This design was run with modified .lib files in place of the original ASAP7 PDK's. Gate delays, capacitances and power were changed (see the excerpt below), so these are not the results of the original ASAP7. The PDK's .lef, .gds and wire RC files are unchanged.

===== config.mk =====
export PLATFORM = asap7
export DESIGN_NAME = lab3_sequencer
export DESIGN_NICKNAME = d
export VERILOG_FILES = /design/src/rtl/lab3_sequencer_pkg.sv /design/src/rtl/lab3_sequencer_settle_timer.sv /design/src/rtl/lab3_sequencer.sv
export SDC_FILE = /design/constraint.sdc
export NUM_CORES = 1
export LEC_CHECK = 0
export BC_NLDM_LIB_FILES = /design/modified/asap7sc7p5t_AO_RVT_FF_nldm_211120.lib /design/modified/asap7sc7p5t_INVBUF_RVT_FF_nldm_220122.lib /design/modified/asap7sc7p5t_OA_RVT_FF_nldm_211120.lib /design/modified/asap7sc7p5t_SIMPLE_RVT_FF_nldm_211120.lib /design/modified/asap7sc7p5t_SEQ_RVT_FF_nldm_220123.lib
export BUFFER_PORTS_ARGS = -buffer_cell BUFx2_ASAP7_75t_R
export CAP_MARGIN = 25
export CORE_MARGIN = 1
export CORE_UTILIZATION = 40
export CORNER = BC
export DETAILED_ROUTE_END_ITERATION = 8
export PLACE_DENSITY = 0.72
export SYNTH_ARGS = -nofsm -noshare
export SYNTH_HDL_FRONTEND = slang
export SYNTH_HIERARCHICAL = 1
export SYNTH_MINIMUM_KEEP_SIZE = 0
export SYNTH_SLANG_ARGS = --single-unit
export TNS_END_PERCENT = 20

===== constraint.sdc =====
# times in ps, capacitances in fF
create_clock -name clk -period 534 [get_ports clk]
set_input_delay 0 -clock clk [delete_from_list [all_inputs] [get_ports clk]]
set_output_delay 0 -clock clk [all_outputs]
set_load 10 [all_outputs]

===== src/rtl/lab3_sequencer_pkg.sv =====
// lab3_sequencer_pkg: FSM state encodings and vector count shared by the sequencer files
package lab3_sequencer_pkg;
  typedef enum logic [1:0] {
    ST_IDLE   = 2'd0,
    ST_SETTLE = 2'd1,
    ST_SAMPLE = 2'd2,
    ST_DONE   = 2'd3
  } state_t;
  localparam int NUM_VEC = 8;
  localparam logic [2:0] LAST_IDX = 3'(NUM_VEC - 1);
endpackage


===== src/rtl/lab3_sequencer_settle_timer.sv =====
// lab3_sequencer_settle_timer: 4-bit load/decrement counter (clk, rst, load, load_val in; zero out), stops at 0
module lab3_sequencer_settle_timer (
  input  logic       clk,
  input  logic       rst,
  input  logic       load,
  input  logic [3:0] load_val,
  output logic       zero
);
  logic [3:0] cnt;
  assign zero = cnt == 4'd0;
  always_ff @(posedge clk or posedge rst)
    if (rst) cnt <= '0;
    else if (load) cnt <= load_val;
    else if (!zero) cnt <= cnt - 4'd1;
endmodule


===== src/rtl/lab3_sequencer.sv =====
// lab3_sequencer: drives X/Y/Z through all 8 vectors on start, samples F after SETTLE_CYCLES, reports busy/done/pass/mismatch_cnt/fail_vec
module lab3_sequencer
  import lab3_sequencer_pkg::*;
#(
  parameter int         SETTLE_CYCLES = 2,
  parameter logic [7:0] EXPECTED      = 8'h00
) (
  input  logic       clk,
  input  logic       rst,
  input  logic       start,
  input  logic       abort,
  input  logic       F,
  output logic       X,
  output logic       Y,
  output logic       Z,
  output logic       busy,
  output logic       done,
  output logic       pass,
  output logic [3:0] mismatch_cnt,
  output logic [7:0] fail_vec
);
  state_t state, next_state;
  logic [2:0] idx;
  logic timer_zero, go, sample, load;
  assign {X, Y, Z} = idx;
  assign busy = state == ST_SETTLE || state == ST_SAMPLE;
  assign pass = done && mismatch_cnt == 4'd0;
  assign go = start && !busy;
  assign sample = state == ST_SAMPLE && !abort;
  assign load = next_state == ST_SETTLE && state != ST_SETTLE;
  lab3_sequencer_settle_timer u_timer (
    .clk      (clk),
    .rst      (rst),
    .load     (load),
    .load_val (4'(SETTLE_CYCLES - 1)),
    .zero     (timer_zero)
  );
  always_ff @(posedge clk or posedge rst)
    if (rst) state <= ST_IDLE;
    else state <= next_state;
  always_comb begin
    next_state = state;
    case (state)
      ST_SETTLE: next_state = abort ? ST_IDLE : timer_zero ? ST_SAMPLE : ST_SETTLE;
      ST_SAMPLE: next_state = abort ? ST_IDLE : idx == LAST_IDX ? ST_DONE : ST_SETTLE;
      default:   next_state = start ? ST_SETTLE : state;
    endcase
  end
  always_ff @(posedge clk or posedge rst)
    if (rst) begin
      idx          <= '0;
      done         <= 1'b0;
      mismatch_cnt <= '0;
      fail_vec     <= '0;
    end else begin
      done <= next_state == ST_DONE;
      if (go) begin
        idx          <= '0;
        mismatch_cnt <= '0;
        fail_vec     <= '0;
      end else if (sample) begin
        if (F != EXPECTED[idx]) begin
          mismatch_cnt  <= mismatch_cnt + 4'd1;
          fail_vec[idx] <= 1'b1;
        end
        if (idx != LAST_IDX) idx <= idx + 3'd1;
      end else if (busy && abort) idx <= '0;
    end
endmodule


===== asap7_excerpts/config.mk =====
# From asap7/config.mk (excerpt)
# The design's config.mk overrides what is set with ?=.
export DONT_USE_CELLS          = *x1p*_ASAP7* *xp*_ASAP7*
export DONT_USE_CELLS          += SDF* ICG*
export IO_PLACER_H             ?= M4
export IO_PLACER_V             ?= M5
export PLACE_DENSITY ?= 0.60
export MIN_ROUTING_LAYER       ?= M2
export MIN_CLK_ROUTING_LAYER   ?= M4
export MAX_ROUTING_LAYER       ?= M7

===== asap7_excerpts/tech.lef =====
# From asap7/lef/asap7_tech_1x_201209.lef (excerpt)
LAYER M2
  TYPE ROUTING ;
  DIRECTION HORIZONTAL ;
  WIDTH 0.018 ;
  PITCH 0.045 0.036 ;
END M2
LAYER M3
  TYPE ROUTING ;
  DIRECTION VERTICAL ;
  PITCH 0.036 ;
  WIDTH 0.018 ;
END M3
LAYER M4
  TYPE ROUTING ;
  DIRECTION HORIZONTAL ;
  PITCH 0.048 ;
  WIDTH 0.024 ;
END M4
LAYER M5
  TYPE ROUTING ;
  DIRECTION VERTICAL ;
  PITCH 0.048 ;
  WIDTH 0.024 ;
END M5
LAYER M6
  TYPE ROUTING ;
  DIRECTION HORIZONTAL ;
  PITCH 0.064 ;
  WIDTH 0.032 ;
END M6
LAYER M7
  TYPE ROUTING ;
  DIRECTION VERTICAL ;
  PITCH 0.064 ;
  WIDTH 0.032 ;
  TYPE ROUTING ;
  DIRECTION VERTICAL ;
END M7
# From asap7/lef/asap7sc7p5t_28_R_1x_220121a.lef (excerpt)
SITE asap7sc7p5t
  CLASS CORE ;
  SIZE 0.054 BY 0.270 ;
END asap7sc7p5t

===== asap7_excerpts/setRC.tcl =====
# From asap7/setRC.tcl (excerpt)
# kohm/um and fF/um, for estimates until the routed wires are extracted.
set_layer_rc -layer M2 -resistance 4.62311E-02 -capacitance 1.84542E-01
set_layer_rc -layer M3 -resistance 3.63251E-02 -capacitance 1.53955E-01
set_layer_rc -layer M4 -resistance 2.03083E-02 -capacitance 1.89434E-01
set_layer_rc -layer M5 -resistance 1.93005E-02 -capacitance 1.71593E-01
set_layer_rc -layer M6 -resistance 1.18619E-02 -capacitance 1.76146E-01
set_layer_rc -layer M7 -resistance 1.25311E-02 -capacitance 1.47030E-01
set_wire_rc -signal -resistance 3.23151E-02 -capacitance 1.73323E-01
set_wire_rc -clock -resistance 5.13971E-02 -capacitance 1.44549E-01

===== asap7_excerpts/modified/cells.lib =====
/* modified .lib (not the original values) */
/* Excerpt of the modified library that the flow read. Cells: for some kinds of gate, the type with
   the most instances after synthesis of the first run. It also covers part of the worst setup path
   after synthesis of the first run. Some of that path's arcs have their delay table, with only the
   index points near the path's slews and loads. Of an arc's conditions, only those that set its
   delay on the path are kept. Further tables are examples, with their first few index points only.
   Units and nominal conditions, the same in each file, are given once. Everything else is left out.
   */
/* /design/modified/asap7sc7p5t_AO_RVT_FF_nldm_211120.lib (modified) */
library (asap7sc7p5t_AO_RVT_FF_nldm_211120) {
  delay_model : table_lookup;
  capacitive_load_unit (1,ff);
  leakage_power_unit : "1pW";
  time_unit : "1ps";
  voltage_unit : "1V";
  nom_voltage : 0.77;
  lu_table_template (delay_template_7x7_x1) {
    variable_1 : input_net_transition;
    variable_2 : total_output_net_capacitance;
  }
  cell (AO21x1_ASAP7_75t_R) {
    area : 0.08748;
    leakage_power () {
      value : 68.0725;
    }
    pin (Y) {
      direction : output;
      function : "(A1 * A2) + (B)";
    }
    pin (A1) {
      direction : input;
      capacitance : 0.76261;
    }
    pin (A2) {
      direction : input;
      capacitance : 0.780033;
    }
    pin (B) {
      direction : input;
      capacitance : 0.780389;
    }
  }
  cell (AO221x2_ASAP7_75t_R) {
    area : 0.16038;
    pin (Y) {
      direction : output;
      function : "(A1 * A2) + (B1 * B2) + (C)";
      timing () {
        related_pin : "C";
        timing_sense : positive_unate;
        timing_type : combinational;
        when : "(A1 * !A2 * !B1 * !B2)";
        cell_rise (delay_template_7x7_x1) {
          index_1 ("5, 10, 20");
          index_2 ("1.44, 2.88");
          values ( \
            "12.4734, 14.4158", \
            "13.7252, 15.6644", \
            "16.1097, 18.0366" \
          );
        }
      }
    }
    pin (A1) {
      direction : input;
      capacitance : 0.644451;
    }
    pin (A2) {
      direction : input;
      capacitance : 0.601998;
    }
    pin (B1) {
      direction : input;
      capacitance : 0.701874;
    }
    pin (B2) {
      direction : input;
      capacitance : 0.660671;
    }
    pin (C) {
      direction : input;
      capacitance : 0.656818;
    }
  }
}
/* /design/modified/asap7sc7p5t_INVBUF_RVT_FF_nldm_220122.lib (modified) */
library (asap7sc7p5t_INVBUF_RVT_FF_nldm_211120) {
  lu_table_template (delay_template_7x7_x1) {
    variable_1 : input_net_transition;
    variable_2 : total_output_net_capacitance;
  }
  power_lut_template (power_template_7x7_x1) {
    variable_1 : input_transition_time;
    variable_2 : total_output_net_capacitance;
  }
  cell (BUFx2_ASAP7_75t_R) {
    area : 0.0729;
    leakage_power () {
      value : 74.8016;
    }
    pin (Y) {
      direction : output;
      function : "A";
      timing () {
        related_pin : "A";
        timing_sense : positive_unate;
        timing_type : combinational;
        cell_fall (delay_template_7x7_x1) {
          index_1 ("10, 20");
          index_2 ("2.88, 5.76, 11.52");
          values ( \
            "16.0379, 19.5591, 26.0132", \
            "18.9528, 22.4765, 28.8914" \
          );
        }
      }
    }
    pin (A) {
      direction : input;
      capacitance : 0.698221;
    }
  }
  cell (INVx1_ASAP7_75t_R) {
    area : 0.04374;
    leakage_power () {
      value : 22.5052;
    }
    pin (Y) {
      direction : output;
      function : "!A";
      internal_power () {
        related_pin : "A";
        rise_power (power_template_7x7_x1) {
          index_1 ("5, 10, 20");
          index_2 ("0.72, 1.44, 2.88");
          values ( \
            "0.142064, 0.146313, 0.149799", \
            "0.136783, 0.13934, 0.141928", \
            "0.138628, 0.139627, 0.14046" \
          );
        }
      }
    }
    pin (A) {
      direction : input;
      capacitance : 0.656367;
    }
  }
  cell (INVx3_ASAP7_75t_R) {
    area : 0.0729;
    pin (Y) {
      direction : output;
      function : "!A";
      timing () {
        related_pin : "A";
        timing_sense : negative_unate;
        timing_type : combinational;
        cell_rise (delay_template_7x7_x1) {
          index_1 ("10, 20");
          index_2 ("1.44, 2.88, 5.76");
          values ( \
            "3.92192, 5.14318, 7.06688", \
            "5.12816, 6.72421, 9.24768" \
          );
        }
      }
    }
    pin (A) {
      direction : input;
      capacitance : 1.88107;
    }
  }
}
/* /design/modified/asap7sc7p5t_OA_RVT_FF_nldm_211120.lib (modified) */
library (asap7sc7p5t_OA_RVT_FF_nldm_211120) {
  lu_table_template (delay_template_7x7_x1) {
    variable_1 : input_net_transition;
    variable_2 : total_output_net_capacitance;
  }
  power_lut_template (power_template_7x7_x1) {
    variable_1 : input_transition_time;
    variable_2 : total_output_net_capacitance;
  }
  cell (OA211x2_ASAP7_75t_R) {
    area : 0.11664;
    pin (Y) {
      direction : output;
      function : "(A1 * B * C) + (A2 * B * C)";
      timing () {
        related_pin : "C";
        timing_sense : positive_unate;
        timing_type : combinational;
        when : "(A1 * A2 * B)";
        cell_fall (delay_template_7x7_x1) {
          index_1 ("5, 10, 20");
          index_2 ("5.76, 11.52, 23.04");
          values ( \
            "19.7576, 24.1656, 32.1217", \
            "20.6428, 25.0429, 33.0001", \
            "22.507, 26.9277, 34.9026" \
          );
        }
      }
    }
    pin (A1) {
      direction : input;
      capacitance : 0.627753;
    }
    pin (A2) {
      direction : input;
      capacitance : 0.661686;
    }
    pin (B) {
      direction : input;
      capacitance : 0.50694;
    }
    pin (C) {
      direction : input;
      capacitance : 0.518823;
    }
  }
  cell (OA21x2_ASAP7_75t_R) {
    area : 0.10206;
    leakage_power () {
      value : 82.8751;
    }
    pin (Y) {
      direction : output;
      function : "(A1 * B) + (A2 * B)";
      internal_power () {
        related_pin : "B";
        when : "(!A1 * A2)";
        rise_power (power_template_7x7_x1) {
          index_1 ("5, 10");
          index_2 ("1.44, 2.88, 5.76");
          values ( \
            "0.145926, 0.152679, 0.160204", \
            "0.141961, 0.148266, 0.156191" \
          );
        }
      }
    }
    pin (A1) {
      direction : input;
      capacitance : 0.717294;
    }
    pin (A2) {
      direction : input;
      capacitance : 0.752248;
    }
    pin (B) {
      direction : input;
      capacitance : 0.738132;
    }
  }
}
/* /design/modified/asap7sc7p5t_SIMPLE_RVT_FF_nldm_211120.lib (modified) */
library (asap7sc7p5t_SIMPLE_RVT_FF_nldm_250407) {
  lu_table_template (delay_template_7x7) {
    variable_1 : input_net_transition;
    variable_2 : total_output_net_capacitance;
  }
  cell (AND4x1_ASAP7_75t_R) {
    area : 0.10206;
    cell_leakage_power : 60.849;
    leakage_power () {
      value : 60.849;
    }
    pin (Y) {
      direction : output;
      function : "(A * B * C * D)";
    }
    pin (A) {
      direction : input;
      capacitance : 0.821987;
    }
    pin (B) {
      direction : input;
      capacitance : 0.767324;
    }
    pin (C) {
      direction : input;
      capacitance : 0.765139;
    }
    pin (D) {
      direction : input;
      capacitance : 0.78757;
    }
  }
  cell (AND5x1_ASAP7_75t_R) {
    area : 0.11664;
    pin (Y) {
      direction : output;
      function : "(A * B * C * D * E)";
      timing () {
        related_pin : "E";
        timing_sense : positive_unate;
        timing_type : combinational;
        cell_rise (delay_template_7x7) {
          index_1 ("5, 10, 20");
          index_2 ("5.76, 11.52");
          values ( \
            "34.6062, 47.3367", \
            "35.1178, 47.847", \
            "35.9274, 48.6561" \
          );
        }
      }
    }
    pin (A) {
      direction : input;
      capacitance : 0.707226;
    }
    pin (B) {
      direction : input;
      capacitance : 0.651299;
    }
    pin (C) {
      direction : input;
      capacitance : 0.649533;
    }
    pin (D) {
      direction : input;
      capacitance : 0.64913;
    }
    pin (E) {
      direction : input;
      capacitance : 0.700506;
    }
  }
  cell (NAND2x1_ASAP7_75t_R) {
    area : 0.08748;
    cell_leakage_power : 90.5483;
    leakage_power () {
      value : 90.5483;
    }
    pin (Y) {
      direction : output;
      function : "(!A) + (!B)";
      timing () {
        related_pin : "A";
        timing_sense : negative_unate;
        timing_type : combinational;
        cell_rise (delay_template_7x7) {
          index_1 ("5, 10, 20");
          index_2 ("0.72, 1.44, 2.88");
          values ( \
            "4.34277, 5.46403, 7.64361", \
            "5.26063, 6.38859, 8.58301", \
            "6.88481, 8.2269, 10.5078" \
          );
        }
      }
    }
    pin (A) {
      direction : input;
      capacitance : 1.30557;
    }
    pin (B) {
      direction : input;
      capacitance : 1.30747;
    }
  }
  cell (NOR2x1_ASAP7_75t_R) {
    area : 0.08748;
    cell_leakage_power : 38.0745;
    leakage_power () {
      value : 38.0745;
    }
    pin (Y) {
      direction : output;
      function : "(!A * !B)";
      timing () {
        related_pin : "A";
        timing_sense : negative_unate;
        timing_type : combinational;
        cell_rise (delay_template_7x7) {
          index_1 ("5, 10, 20");
          index_2 ("0.72, 1.44, 2.88");
          values ( \
            "4.66781, 5.96741, 8.50925", \
            "5.50625, 6.84733, 9.40188", \
            "6.58643, 8.18536, 11.0239" \
          );
        }
      }
    }
    pin (A) {
      direction : input;
      capacitance : 0.926024;
    }
    pin (B) {
      direction : input;
      capacitance : 0.938561;
    }
  }
  cell (OR2x6_ASAP7_75t_R) {
    area : 0.17496;
    pin (Y) {
      direction : output;
      function : "(A) + (B)";
      timing () {
        related_pin : "A";
        timing_sense : positive_unate;
        timing_type : combinational;
        cell_fall (delay_template_7x7) {
          index_1 ("10, 20");
          index_2 ("2.88, 5.76");
          values ( \
            "17.2406, 19.0158", \
            "19.9932, 21.7559" \
          );
        }
      }
    }
    pin (A) {
      direction : input;
      capacitance : 1.01279;
    }
    pin (B) {
      direction : input;
      capacitance : 1.00847;
    }
  }
  cell (OR5x1_ASAP7_75t_R) {
    area : 0.11664;
    cell_leakage_power : 47.1914;
    leakage_power () {
      value : 47.1914;
    }
    pin (Y) {
      direction : output;
      function : "(A) + (B) + (C) + (D) + (E)";
    }
    pin (A) {
      direction : input;
      capacitance : 0.516279;
    }
    pin (B) {
      direction : input;
      capacitance : 0.475455;
    }
    pin (C) {
      direction : input;
      capacitance : 0.473631;
    }
    pin (D) {
      direction : input;
      capacitance : 0.474001;
    }
    pin (E) {
      direction : input;
      capacitance : 0.511101;
    }
  }
  cell (TIEHIx1_ASAP7_75t_R) {
    area : 0.04374;
    cell_leakage_power : 0.726471;
    leakage_power () {
      value : 0.726471;
    }
    pin (H) {
      direction : output;
      function : "1";
    }
  }
  cell (XNOR2x2_ASAP7_75t_R) {
    area : 0.16038;
    cell_leakage_power : 166.714;
    leakage_power () {
      value : 166.714;
    }
    pin (Y) {
      direction : output;
      function : "(A * B) + (!A * !B)";
      timing () {
        related_pin : "A";
        timing_sense : non_unate;
        timing_type : combinational;
        cell_rise (delay_template_7x7) {
          index_1 ("5, 10, 20");
          index_2 ("1.44, 2.88");
          values ( \
            "13.0632, 14.4917", \
            "13.7911, 15.223", \
            "15.0651, 16.4952" \
          );
        }
      }
    }
    pin (A) {
      direction : input;
      capacitance : 1.3528;
    }
    pin (B) {
      direction : input;
      capacitance : 1.26792;
    }
  }
}
/* /design/modified/asap7sc7p5t_SEQ_RVT_FF_nldm_220123.lib (modified) */
library (asap7sc7p5t_SEQ_RVT_FF_nldm_220123) {
  lu_table_template (delay_template_7x7) {
    variable_1 : input_net_transition;
    variable_2 : total_output_net_capacitance;
  }
  power_lut_template (passive_power_template_7x1) {
    variable_1 : input_transition_time;
  }
  cell (DFFASRHQNx1_ASAP7_75t_R) {
    area : 0.37908;
    leakage_power () {
      value : 144.91;
    }
    pin (QN) {
      direction : output;
      function : "IQN";
      timing () {
        related_pin : "CLK";
        timing_sense : non_unate;
        timing_type : rising_edge;
        cell_fall (delay_template_7x7) {
          index_1 ("5, 10");
          index_2 ("1.44, 2.88");
          values ( \
            "31.5437, 36.4701", \
            "32.7428, 37.6697" \
          );
        }
      }
    }
    pin (CLK) {
      direction : input;
      capacitance : 0.523278;
      internal_power () {
        when : "(!D * !RESETN * !SETN * !QN)";
        rise_power (passive_power_template_7x1) {
          index_1 ("5, 10, 20");
          values ( \
            "0.351225, 0.346143, 0.341221" \
          );
        }
      }
    }
    pin (D) {
      direction : input;
      capacitance : 0.648366;
    }
    pin (RESETN) {
      direction : input;
      capacitance : 0.835025;
    }
    pin (SETN) {
      direction : input;
      capacitance : 1.21104;
    }
    ff (IQN,IQNN) {
      clear : "!SETN";
      clocked_on : "CLK";
      next_state : "!D";
      preset : "!RESETN";
    }
  }
}

# results with the modified .lib
Yosys cells after proc, flatten, opt, wreduce, memory -nomap -nowiden:

Memory sizes are Yosys's and may differ from the RTL's.
Cells that the tools add are included.

* flip-flop bits (word level): 22
* bits in read-only memories: 8
* output and inout port bits: 18
* memories: 1

Memories
* (name not given): words 8, bits a word 1, read ports 1, clocked after memory_dff 0, write ports 0, RTL line lab3_sequencer.sv:62 `if (F != EXPECTED[idx]) begin`

* add/sub/neg operators: 3
* $lt $le $gt $ge: 2
* equal/unequal tests: 10
* multiplexer cells: 21
* bitwise operators: 1
* reduce and logical (&&, ||, !) cells: 16

Operators by type and width (number)
* $mux 8: 3
* $mux 4: 5
* $mux 3: 4
* $mux 2: 5
* $logic_not 4->1: 2
* $or 8x8->8: 1
* $logic_and 1x1->1: 6
* $add 4x1->4 const B: 1
* $eq 2x1->1 const B: 2
* $eq 2x2->1 const B: 2
* $lt 3x4->1 const B: 1
* $ne 2x1->1 const B: 2
* $pmux 2 s2: 1
* $reduce_and 2->1: 2
* $reduce_bool 2->1: 2
* $sub 4x1->4 const B: 1
* $add 3x1->3 const B: 1
* $demux 1 s3: 1
* $eq 3x3->1 const B: 1
* $ge 3x1->1 const B: 1
* $ne 3x2->1 const B: 1
* $ne 3x3->1 const B: 1
* $reduce_bool 3->1: 1
* $logic_not 1->1: 2
* 3 further kinds: 4

Depth between registers and ports, before layout:

Gate-level depths: netlist of the first run.

* depth in word-level cells: 8
* mapped depth: 8
* mapped depth without buffers: 6

By module:

Netlist of the first run, hierarchy kept.

Modules (own cells, without submodules)
* lab3_sequencer: times used 1, cells an instance 106, area each 14.595 µm², sequential area each 6.823 µm²
* lab3_sequencer_settle_timer: times used 1, cells an instance 24, area each 3.222 µm², sequential area each 1.516 µm²

Least setup slack after synthesis of the first run:

Ideal clock, no wire load.

* path kind: register to register
* from: register state[1]
* to: register u_timer.cnt[2]
* setup time: 11.4 ps
* arrival: 173.8 ps
* slack: 348.7 ps
* stages on the path, launching flop included: 9
* buffers on the path: 2
* path through: DFFASRHQNx1 > BUFx6f > OR2x6 > OR5x1 > BUFx2 > OA211x2 > INVx3 > AND5x1 > AO221x2

* longest elaborated chain between the ends: 5

RTL lines
* start, declared: RTL line lab3_sequencer.sv:22 `state_t state, next_state;`
* start signal, assigned: RTL line lab3_sequencer.sv:40 `else state <= next_state;`
* $eq 2x2->1, or another cell as far along: RTL line lab3_sequencer.sv:43 `case (state)`
* $pmux 2 s2: RTL line lab3_sequencer.sv:43
* $eq 2x1->1: RTL line lab3_sequencer.sv:30 `assign load = next_state == ST_SETTLE && state != ST_SETTLE;`
* $logic_and 1x1->1 (*): RTL line lab3_sequencer.sv:30
* named net load: RTL line lab3_sequencer.sv:24 `logic timer_zero, go, sample, load;`
* $ne 2x1->1 (no line) / $mux 4 (equally long branches)
* end signal, assigned: RTL line lab3_sequencer_settle_timer.sv:13 `else if (load) cnt <= load_val;`
* end signal, assigned: RTL line lab3_sequencer_settle_timer.sv:14 `else if (!zero) cnt <= cnt - 4'd1;`
* end, declared: RTL line lab3_sequencer_settle_timer.sv:9 `logic [3:0] cnt;`

The timed path passes the listed nets; every way through them passes the cells marked *.
A chain may end at the register's enable or synchronous reset.

Final worst setup path of the first run:

* from: register state[0]
* to: register u_timer.cnt[2]

Same word-level chain as after synthesis.

Cells and area after synthesis of the first run, for the excerpt's cell types:

Instances and area
* INVx1: number 27, area 1.181 µm²
* DFFASRHQNx1: number 22, area 8.340 µm²
* OA21x2: number 13, area 1.327 µm²
* AO21x1: number 8, area 0.700 µm²
* AND4x1: number 6, area 0.612 µm²
* NAND2x1: number 6, area 0.525 µm²
* BUFx2: number 5, area 0.364 µm²
* NOR2x1: number 4, area 0.350 µm²
* XNOR2x2: number 3, area 0.481 µm²
* OA211x2: number 3, area 0.350 µm²
* AND5x1: number 2, area 0.233 µm²
* OR5x1: number 2, area 0.233 µm²
* TIEHIx1: number 2, area 0.087 µm²
* OR2x6: number 1, area 0.175 µm²
* AO221x2: number 1, area 0.160 µm²
* INVx3: number 1, area 0.073 µm²
* types not in the excerpt (15): number 24, area 2.624 µm²
* total: number 130, area 17.817 µm²

Slew, load and delay along the worst setup path after synthesis of the first run:

Ideal clock, no wire load.

* path kind: register to register
* clock arrival at the launching flip-flop: 0.0 ps

Arc by arc
* DFFASRHQNx1: arc CLK to QN, edge in and out rise to fall, slew at the input 0.0 ps, fanout 1, load 1.61 fF, cell delay 30.9 ps, output arrival 30.9 ps
* BUFx6f: arc A to Y, edge in and out fall to fall, slew at the input 15.6 ps, fanout 9, load 8.64 fF, cell delay 16.8 ps, output arrival 47.7 ps
* OR2x6: arc A to Y, edge in and out fall to fall, slew at the input 10.2 ps, fanout 3, load 2.22 fF, cell delay 16.9 ps, output arrival 64.6 ps
* OR5x1: arc E to Y, edge in and out fall to fall, slew at the input 6.6 ps, fanout 1, load 0.70 fF, cell delay 27.9 ps, output arrival 92.5 ps
* BUFx2: arc A to Y, edge in and out fall to fall, slew at the input 10.0 ps, fanout 4, load 4.68 fF, cell delay 18.3 ps, output arrival 110.7 ps
* OA211x2: arc C to Y, edge in and out fall to fall, slew at the input 13.7 ps, fanout 6, load 6.38 fF, cell delay 21.8 ps, output arrival 132.5 ps
* INVx3: arc A to Y, edge in and out fall to rise, slew at the input 13.3 ps, fanout 4, load 2.45 fF, cell delay 5.3 ps, output arrival 137.8 ps
* AND5x1: arc E to Y, edge in and out rise to rise, slew at the input 6.2 ps, fanout 1, load 0.65 fF, cell delay 23.4 ps, output arrival 161.2 ps
* AO221x2: arc C to Y, edge in and out rise to rise, slew at the input 9.7 ps, fanout 1, load 0.65 fF, cell delay 12.6 ps, output arrival 173.8 ps

* arrival: 173.8 ps
* data required time: 522.6 ps
* slack: 348.7 ps

# results with the modified .lib
==> impl_metrics.py, run 1 <==
metrics = {
    "outcome": {
        "status": "finished, final reports clean",
    },
    "final_layout": {
        "fin_cells": 230,
        "nNetsFinal": 188,
        "antenna_cells": 0,
        "drive_gt1_share_pct": 35.2,
        "area_delta_synth_final_pct": 25.0,
        "fin_util_pct": 51.7,
    },
    "power": {
        "irDropWorstVdd_uv": 1820,
        "p_per_area_nw_per_um2": 9700,
        "power_w": 0.000216,
        "p_leak_nw": 8.58,
    },
    "sta": {
        "slew_violations": 0,
        "setup_tns_ps": 0,
        "max_freq_mhz": 4930,
        "fin_skew_ps": 3.88,
        "setup_viol": 0,
        "fin_crit_ps": 203,
        "relSlewSlack_pct": 74.0,
        "holdWs_ps": 2.84,
        "fin_crit_sh_pct": 38.0,
        "tightestPinTransition_ps": 83.2,
        "rsz0062_at_grt": "no",
        "hold_viol": 0,
    },
    "logic_synthesis": {
        "synth_cell_types": 31,
        "yosysWarnings": 33,
        "async_reset_ff_share_pct": 100,
        "ys_ff_latch": 22,
        "syn-instance-count": 130,
        "ys_top_cells_by_area": "DFFASRHQNx1 (47%), OA21x2 (7.4%), INVx1 (6.6%)",
        "synth_top_area_cell": "DFFASRHQNx1",
        "synth_top_area_share_pct": 46.8,
        "synth_most_common_cell": "INVx1",
        "synth_seq_area_share_pct": 46.8,
        "synthTopCellsByCount": "INVx1 (27), DFFASRHQNx1 (22), OA21x2 (13)",
        "synth_ff_type": "DFFASRHQNx1",
        "avgSynthCellArea_um2": 0.137,
        "syn_area_um2": 17.8,
    },
    "grt": {
        "grt_max_degree": 19,
        "grt_pass1_vias": 1211,
        "grt_use_total_pct": 5.49,
        "grt_pass1_wl_um": 538,
        "grt_overflow": 0,
    },
    "detailed_routing": {
        "drc_errors": 0,
        "post_drt_wl_per_cell_um": 1.39,
        "dr.pass1.iters": 2,
        "viasPerCell": 5.65,
        "dr_wl_m4_um": 22,
        "drt-initial-drc-count": 7,
        "wl_um": 319,
        "wl_m3_um": 165,
        "vias": 1300,
        "wl_m2_um": 120,
        "drtAntennaViolNets": 0,
    },
    "placement": {
        "port_buffers": 22,
        "dp_hpwl_um": 249,
        "dpl.cell_count": 217,
        "gp_congestion": 0.510,
    },
    "hold_path": {
        "hold_class": "in -> reg",
    },
    "clocking": {
        "cts_setup_buffers": 0,
        "cts_tree": "done",
        "clock_path_buffers": 2,
        "clk_latency_ps": 35,
        "cts_num_sinks": 22,
        "cts-root-buf": "BUFx2",
        "cts_buffers": 3,
        "htreeDepth": 1,
        "clkSlewWorstSetupHoldPaths_ps": 29,
    },
    "setup_path": {
        "worstPathRequired_ps": 561,
        "criticalPathCategory": "reg -> reg",
        "worstPathArrival_ps": 230,
        "crit_path_start_kind": "flop",
        "end_kind": "flop",
        "worstPathMaxFanout": 12,
    },
    "die": {
        "start_util_pct": 41.4,
        "die_y_um": 8.67,
        "die_w_um": 8.67,
        "fp-row-count": 24,
        "dieArea_um2": 75.2,
        "coreArea_um2": 43.0,
        "io_pins": 23,
    },
    "run": {
        "cap_violations": 0,
    },
}
==> per-stage QoR <==
stage	instance area [um2]	worst slack [ps]
final	22.3	331
after global routing	22.3	328
after CTS	22.3	333
after detailed placement	21.3	336
after global placement	21.3	339
after floorplan	18.8	349
==> critical path: stages, from the launching register on <==
cell	delay (ps)
DFFASRHQNx1	62
INVx1	19
OR5x1	42
OA211x2	25
INVx3	6
AND5x1	24
AO221x2	13
==> placed cells by master (no fill, tap or decap), types with 2 or more instances in the layout <==
master / count
AND5x1: 2
TIELOx1: 3
AND3x1: 4
NAND2x1: 6
TIEHIx1: 23
INVx3: 2
BUFx2: 34
INVx1: 27
OR3x1: 2
XNOR2x2: 3
AND2x2: 3
OR5x1: 2
NOR2x1: 4
DFFASRHQNx1: 22
AO21x1: 8
OA21x2: 13
AND4x1: 6
OAI21x1: 4
OA211x2: 3
==> sequential cells by signal, summed over array words and instances, names as in the netlist <==
name,count
state,2
done,1
mismatch_cnt,4
fail_vec,8
u_timer/cnt,4
idx,3
==> report_power, final <==
group           total, W  switching (W)  internal, W
clock network  0.0000299      0.0000207   0.00000921
logic           0.000105      0.0000652    0.0000403
registers      0.0000805      0.0000211    0.0000595
==> timing repair <==
item                       in CTS  in global routing
hold endpoints to repair       38                  0
setup endpoints to repair       0                  0
gates resized for setup         0                  0
hold buffers                    9                  0
==> cell families after synthesis <==
family | after synthesis | synth area share, %
flip-flops | 22 | 46.8
XOR/XNOR | 3 | 2.70
other | 3 | 0.736
AND/OR/NAND/NOR | 33 | 18.1
buffers and inverters | 34 | 9.90
AO/OA/AOI/OAI | 35 | 21.8
==> final timing paths <==
kind                             startpoint               to  slack (ps)  depth (start not counted)
worst max register to register     state[0]   u_timer/cnt[2]         331                          6
worst max-delay path               state[0]   u_timer/cnt[2]         331                          6
max in group asynchronous               rst  mismatch_cnt[2]         498                          5
worst min-delay path                  abort           idx[0]           3                          5
min in group asynchronous               rst   u_timer/cnt[0]           8                          6
worst min register to register  fail_vec[3]      fail_vec[3]          34                          2
==> area by class of cell <==
cell class,instances,area [um2]
timing repair buffer,31,2.26
tap,48,1.40
fill,239,20.8
sequential,22,8.34
clock inverter,1,0.0729
tie,26,1.14
multi-input combinational,71,7.58
inverter,28,1.25
clock buffer,3,0.219
==> metal layers <==
| layer | track usage, % | up-vias | part of all wire, % |
|---|---|---|---|
| M7 | 0 | - | 0 |
| M1 | - | 509 | - |
| M5 | 1.87 | 0 | 3.1 |
| M4 | 1.62 | 15 | 6.9 |
| M2 | 12.0 | 714 | 38 |
| M3 | 11.2 | 62 | 52 |
| M6 | 0 | 0 | 0 |
Note: power is estimated with default switching activity, not from simulation.
==> inputs of run 2 (changes only) <==
PLACE_DENSITY = 0.75   (was 0.72)
clock period = 180 ps   (was 534 ps; I/O delays follow)
# results with the modified .lib
==> run 2 against run 1 <==
- flip-flop and latch count is the same
- largest cell class unchanged
- first-iteration DRC count grew to 3.9 times the previous value
- die area is the same
==> impl_metrics.py, run 2 (synthesized netlist as in run 1, its figures left out) <==
metrics = {
    "final_layout": {
        "fin_cells": 236,
        "largest_reg_flops": 8,
        "largestRegisters": "fail_vec: 8 flops, mismatch_cnt: 4 flops, u_timer/cnt: 4 flops",
        "fin_util_pct": 53.2,
        "multi_input_area_um2": 7.58,
        "top_register": "fail_vec",
        "final_common_cell": "BUFx2",
        "fillCellCount": 221,
        "nNetsFinal": 194,
        "area_delta_synth_final_pct": 28.5,
        "antenna_cells": 0,
        "mostFrequentLayoutCells": "BUFx2 (34), INVx1 (27), TIEHIx1 (23)",
        "seq_area_um2": 8.34,
        "drive_gt1_share_pct": 37.2,
    },
    "detailed_routing": {
        "vias": 1324,
        "dr_wl_m4_um": 18,
        "wl_m3_um": 164,
        "drc_errors": 0,
        "post_drt_wl_per_cell_um": 1.36,
        "viasPerCell": 5.61,
        "dr.pass1.iters": 2,
        "wl_m2_um": 126,
        "wl_um": 321,
        "drtAntennaViolNets": 0,
        "drt-initial-drc-count": 27,
    },
    "outcome": {
        "status": "finished, final reports clean",
    },
    "die": {
        "coreArea_um2": 43.0,
        "die_w_um": 8.67,
        "dieArea_um2": 75.2,
        "die_y_um": 8.67,
        "fp-row-count": 24,
        "start_util_pct": 41.4,
        "io_pins": 23,
    },
    "clocking": {
        "cts_buffers": 3,
        "clock_path_buffers": 2,
        "cts-root-buf": "BUFx2",
        "cts_num_sinks": 22,
        "clk_latency_ps": 33,
        "cts_resized": 0,
        "clkSlewWorstSetupHoldPaths_ps": 25,
        "cts_setup_buffers": 0,
        "cts_tree": "done",
        "htreeDepth": 1,
    },
    "setup_path": {
        "worstPathArrival_ps": 185,
        "criticalPathCategory": "reg -> reg",
        "critPathSlowestCell": "DFFASRHQNx1",
        "critPathMaxStageDelay_ps": 39,
        "crit_path_start_kind": "flop",
        "crit_buf_inv": 1,
        "worstPathRequired_ps": 203,
        "end_kind": "flop",
        "crit_chain": "OR2x6 > OR5x1 > OA211x2 > INVx3 > AND5x1 > AO221x2",
        "cp_top_family": "simple AND/OR/NAND/NOR gates",
        "worstPathMaxFanout": 6,
    },
    "sta": {
        "setup_tns_ps": 0,
        "fin_skew_ps": 2.61,
        "fin_crit_sh_pct": 89.8,
        "rsz0062_at_grt": "no",
        "tightestPinTransition_ps": 82.7,
        "max_freq_mhz": 6190,
        "holdWs_ps": 4.56,
        "hold_viol": 0,
        "setup_viol": 0,
        "fin_crit_ps": 162,
        "relSlewSlack_pct": 74.1,
        "slew_violations": 0,
    },
    "placement": {
        "port_buffers": 22,
        "dpl.cell_count": 223,
        "gp_congestion": 0.503,
        "dp_hpwl_um": 257,
    },
    "grt": {
        "grt_overflow": 0,
        "grt_pass1_vias": 1256,
        "grt_use_total_pct": 5.44,
        "grt_pass1_wl_um": 540,
        "grt_max_degree": 19,
    },
    "run": {
        "cap_violations": 0,
    },
    "power": {
        "irDropWorstVdd_uv": 5820,
        "p_per_area_nw_per_um2": 29600,
        "power_w": 0.000678,
        "p_leak_nw": 9.36,
    },
    "hold_path": {
        "hold_class": "in -> reg",
    },
}
run 2: changes by cell type in the layout (fill, tap and decap cells not counted):
cell / change
BUFx8: +1
BUFx3: +6
INVx3: -1
run 2: layout make-up:
class / count / share of cell area (%)
flip-flops and latches: 22 / 36.4
clock buffers: 4 / 1.72
multi-input cells: 71 / 33.1
well taps: 48 / 6.11
tie cells: 26 / 4.97
inverters: 28 / 5.48
repair buffers: 37 / 12.2
run 2: final timing paths:
kind | start | end | slack (ps) | depth (start not counted)
worst max-delay path | state[1] | u_timer/cnt[2] | 18 | 6
worst min-delay path | abort | state[1] | 5 | 5
worst max register to register | state[1] | u_timer/cnt[2] | 18 | 6
worst min register to register | fail_vec[6] | fail_vec[6] | 35 | 2
max in group asynchronous | rst | mismatch_cnt[2] | 143 | 5
min in group asynchronous | rst | u_timer/cnt[0] | 10 | 6
run 2: metrics by stage:
stage          setup slack, ps  area, um2
6_report                  18.4       22.9
5_1_grt                   15.4       22.9
4_1_cts                   18.8       22.9
3_5_place_dp              22.8       21.8
3_3_place_gp              26.8       21.8
2_1_floorplan             1.31       18.8
run 2: layer usage:
layer / part of all wire [%] / track usage [%] / up-vias
M1: - / - / 521
M2: 39 / 11.7 / 741
M3: 51 / 11.4 / 47
M4: 5.6 / 1.73 / 15
M5: 3.4 / 1.58 / 0
M6: 0 / 0 / 0
M7: 0 / 0 / -
run 2: power by group:
group,total [W],switching (W),internal (W)
clock network,0.000109,0.0000577,0.0000511
logic,0.000361,0.000227,0.000133
registers,0.000209,0.0000325,0.000176
total,0.000678,0.000318,0.000361
run 2: repair_timing:
item,4_1_cts,5_1_grt
hold buffers,9,0
hold endpoints to repair,38,0
setup endpoints to repair,0,0
run 2: worst min-delay path, delay by kind of cell:
family,cells,cell delay [ps]
AOI/OAI and AO/OA,1,10
and+or+nand+nor,2,14
buffers and inverters,2,24
==> inputs of run 3 (changes only) <==
CORE_ASPECT_RATIO = 2   (was not set)
# results with the modified .lib
==> run 3 against run 2 <==
- clock power down 26%
- highest routed layer unchanged
- worst setup slack worse by 0.35 ps
- critical path depth unchanged
- first-iteration DRC count down 48%
- critical endpoint unchanged
- core utilization up 1.5 points
==> impl_metrics.py, run 3 (synthesized netlist as in run 1, its figures left out) <==
metrics = {
    "power": {
        "p_leak_nw": 9.22,
        "pwr-share-comb_pct": 55.8,
        "p_sw_share_pct": 49.2,
        "clkPwrFrac_pct": 12.3,
        "irDropWorstVdd_uv": 7040,
        "seq_power_share_pct": 32.0,
        "switchingPower_w": 0.000324,
        "p_per_area_nw_per_um2": 28200,
        "internal_power_w": 0.000334,
    },
    "sta": {
        "tightestPinTransition_ps": 88.4,
        "rsz0062_at_grt": "no",
        "slew_violations": 0,
        "holdWs_ps": 4.41,
        "final.setup.worst_slack_ps": 18.0,
        "fin_crit_sh_pct": 90.0,
        "fin_crit_ps": 162,
        "fin_skew_ps": 2.76,
        "setup_viol": 0,
        "setup_tns_ps": 0,
        "hold_viol": 0,
        "max_freq_mhz": 6170,
        "relSlewSlack_pct": 72.4,
    },
    "final_layout": {
        "area_delta_synth_final_pct": 30.8,
        "top_register": "fail_vec",
        "largest_reg_flops": 8,
        "fin_util_pct": 54.7,
        "antenna_cells": 0,
        "fin_area_um2": 23.3,
        "mostFrequentLayoutCells": "BUFx2 (34), INVx1 (27), TIEHIx1 (23)",
        "nNetsFinal": 194,
        "final_common_cell": "BUFx2",
        "largestRegisters": "fail_vec: 8 flops, mismatch_cnt: 4 flops, u_timer/cnt: 4 flops",
        "drive_gt1_share_pct": 36.9,
    },
    "die": {
        "io_pins": 23,
        "dieArea_um2": 76.9,
        "start_util_pct": 41.8,
        "fp-row-count": 34,
        "die_y_um": 11.4,
        "die_w_um": 6.72,
        "coreArea_um2": 42.6,
    },
    "placement": {
        "gp_congestion": 0.511,
        "port_buffers": 22,
        "dp_hpwl_um": 302,
        "pre_cts_slack_ps": 22.1,
        "place_area_um2": 22.4,
    },
    "detailed_routing": {
        "drc_errors": 0,
        "dr_wl_m4_um": 28,
        "viasPerCell": 5.44,
        "dr.pass1.iters": 2,
        "post_drt_wl_per_cell_um": 1.49,
        "drtAntennaViolNets": 0,
        "wl_m3_um": 234,
        "wl_um": 380,
        "vias": 1388,
        "wl_m2_um": 100,
        "drt-initial-drc-count": 14,
    },
    "clocking": {
        "cts_resized": 0,
        "clkSlewWorstSetupHoldPaths_ps": 25,
        "clock_path_buffers": 2,
        "htreeDepth": 1,
        "cts_num_sinks": 22,
        "clk_latency_ps": 33,
        "cts-root-buf": "BUFx2",
        "cts_buffers": 3,
        "cts_tree": "done",
    },
    "hold_path": {
        "hold_class": "in -> reg",
    },
    "grt": {
        "grt_max_degree": 19,
        "grt_overflow": 0,
        "grt_pass1_vias": 1370,
        "grt_use_total_pct": 6.29,
        "grt_pass1_wl_um": 610,
    },
    "setup_path": {
        "worstPathArrival_ps": 185,
        "worstPathRequired_ps": 203,
        "crit_chain": "OR2x6 > OR5x1 > OA211x2 > INVx3 > AND5x1 > AO221x2",
        "end_kind": "flop",
        "critPathMaxStageDelay_ps": 38,
        "worstPathMaxFanout": 6,
        "critPathSlowestCell": "DFFASRHQNx1",
        "crit_path_start_kind": "flop",
        "criticalPathCategory": "reg -> reg",
    },
    "outcome": {
        "status": "finished, final reports clean",
    },
    "run": {
        "cap_violations": 0,
    },
}
run 3: cell count changes in the layout (fill, tap and decap cells not counted):
cell / previous run / this run
BUFx8: 1 / 0
run 3: path summary, 6_finish.rpt:
kind / depth (start not counted) / start / to / slack (ps)
min in group asynchronous: 6 / rst / u_timer/cnt[1] / 10
hold reg to reg: 2 / fail_vec[1] / fail_vec[1] / 34
setup reg to reg: 6 / state[1] / u_timer/cnt[2] / 18
hold / removal: 5 / abort / idx[0] / 4
setup / recovery: 6 / state[1] / u_timer/cnt[2] / 18
max in group asynchronous: 5 / rst / done / 142
run 3: per-stage QoR:
stage / instances / power [W]
2_1_floorplan: 153 / 0.000514
3_3_place_gp: 243 / 0.000558
3_5_place_dp: 243 / 0.000569
4_1_cts: 255 / 0.000656
5_1_grt: 255 / 0.000678
6_report: 255 / 0.000658
run 3: power by group through the flow:
stage               Combinational (W)   Clock, W  Sequential, W
CTS                          0.000366  0.0000808       0.000209
finish                       0.000367  0.0000806       0.000210
global placement             0.000346          0       0.000213
detailed placement           0.000355          0       0.000214
global route                 0.000380  0.0000862       0.000212
floorplan                    0.000296          0       0.000217
run 3: routing by layer:
metal / GRT usage [%] / share of wire [%]
M6: 0 / 0
M7: 0 / 0
M2: 9.81 / 26
M4: 1.65 / 7.4
M3: 15.7 / 62
M5: 2.46 / 4.5
run 3: area by class of cell:
| cell class | count | area (um2) |
|---|---|---|
| clock buffer | 3 | 0.219 |
| fill | 237 | 19.3 |
| inverter | 28 | 1.25 |
| multi-input combinational | 71 | 7.58 |
| sequential | 22 | 8.34 |
| tap | 68 | 1.98 |
| tie | 26 | 1.14 |
| timing repair buffer | 37 | 2.78 |
run 3: critical path: cells and delay by family (launching register included):
| kind | cells | cell delay (ps) |
|---|---|---|
| buffers and inverters | 1 | 6 |
| AO/OA/AOI/OAI | 2 | 34 |
| AND/OR/NAND/NOR | 3 | 72 |
| flip-flops | 1 | 38 |
run 3: what timing repair did:
item | 4_1_cts | 5_1_grt
setup buffers | 0 | 0
setup endpoints to repair | 0 | 0
hold buffers | 9 | 0
hold endpoints to repair | 37 | 0
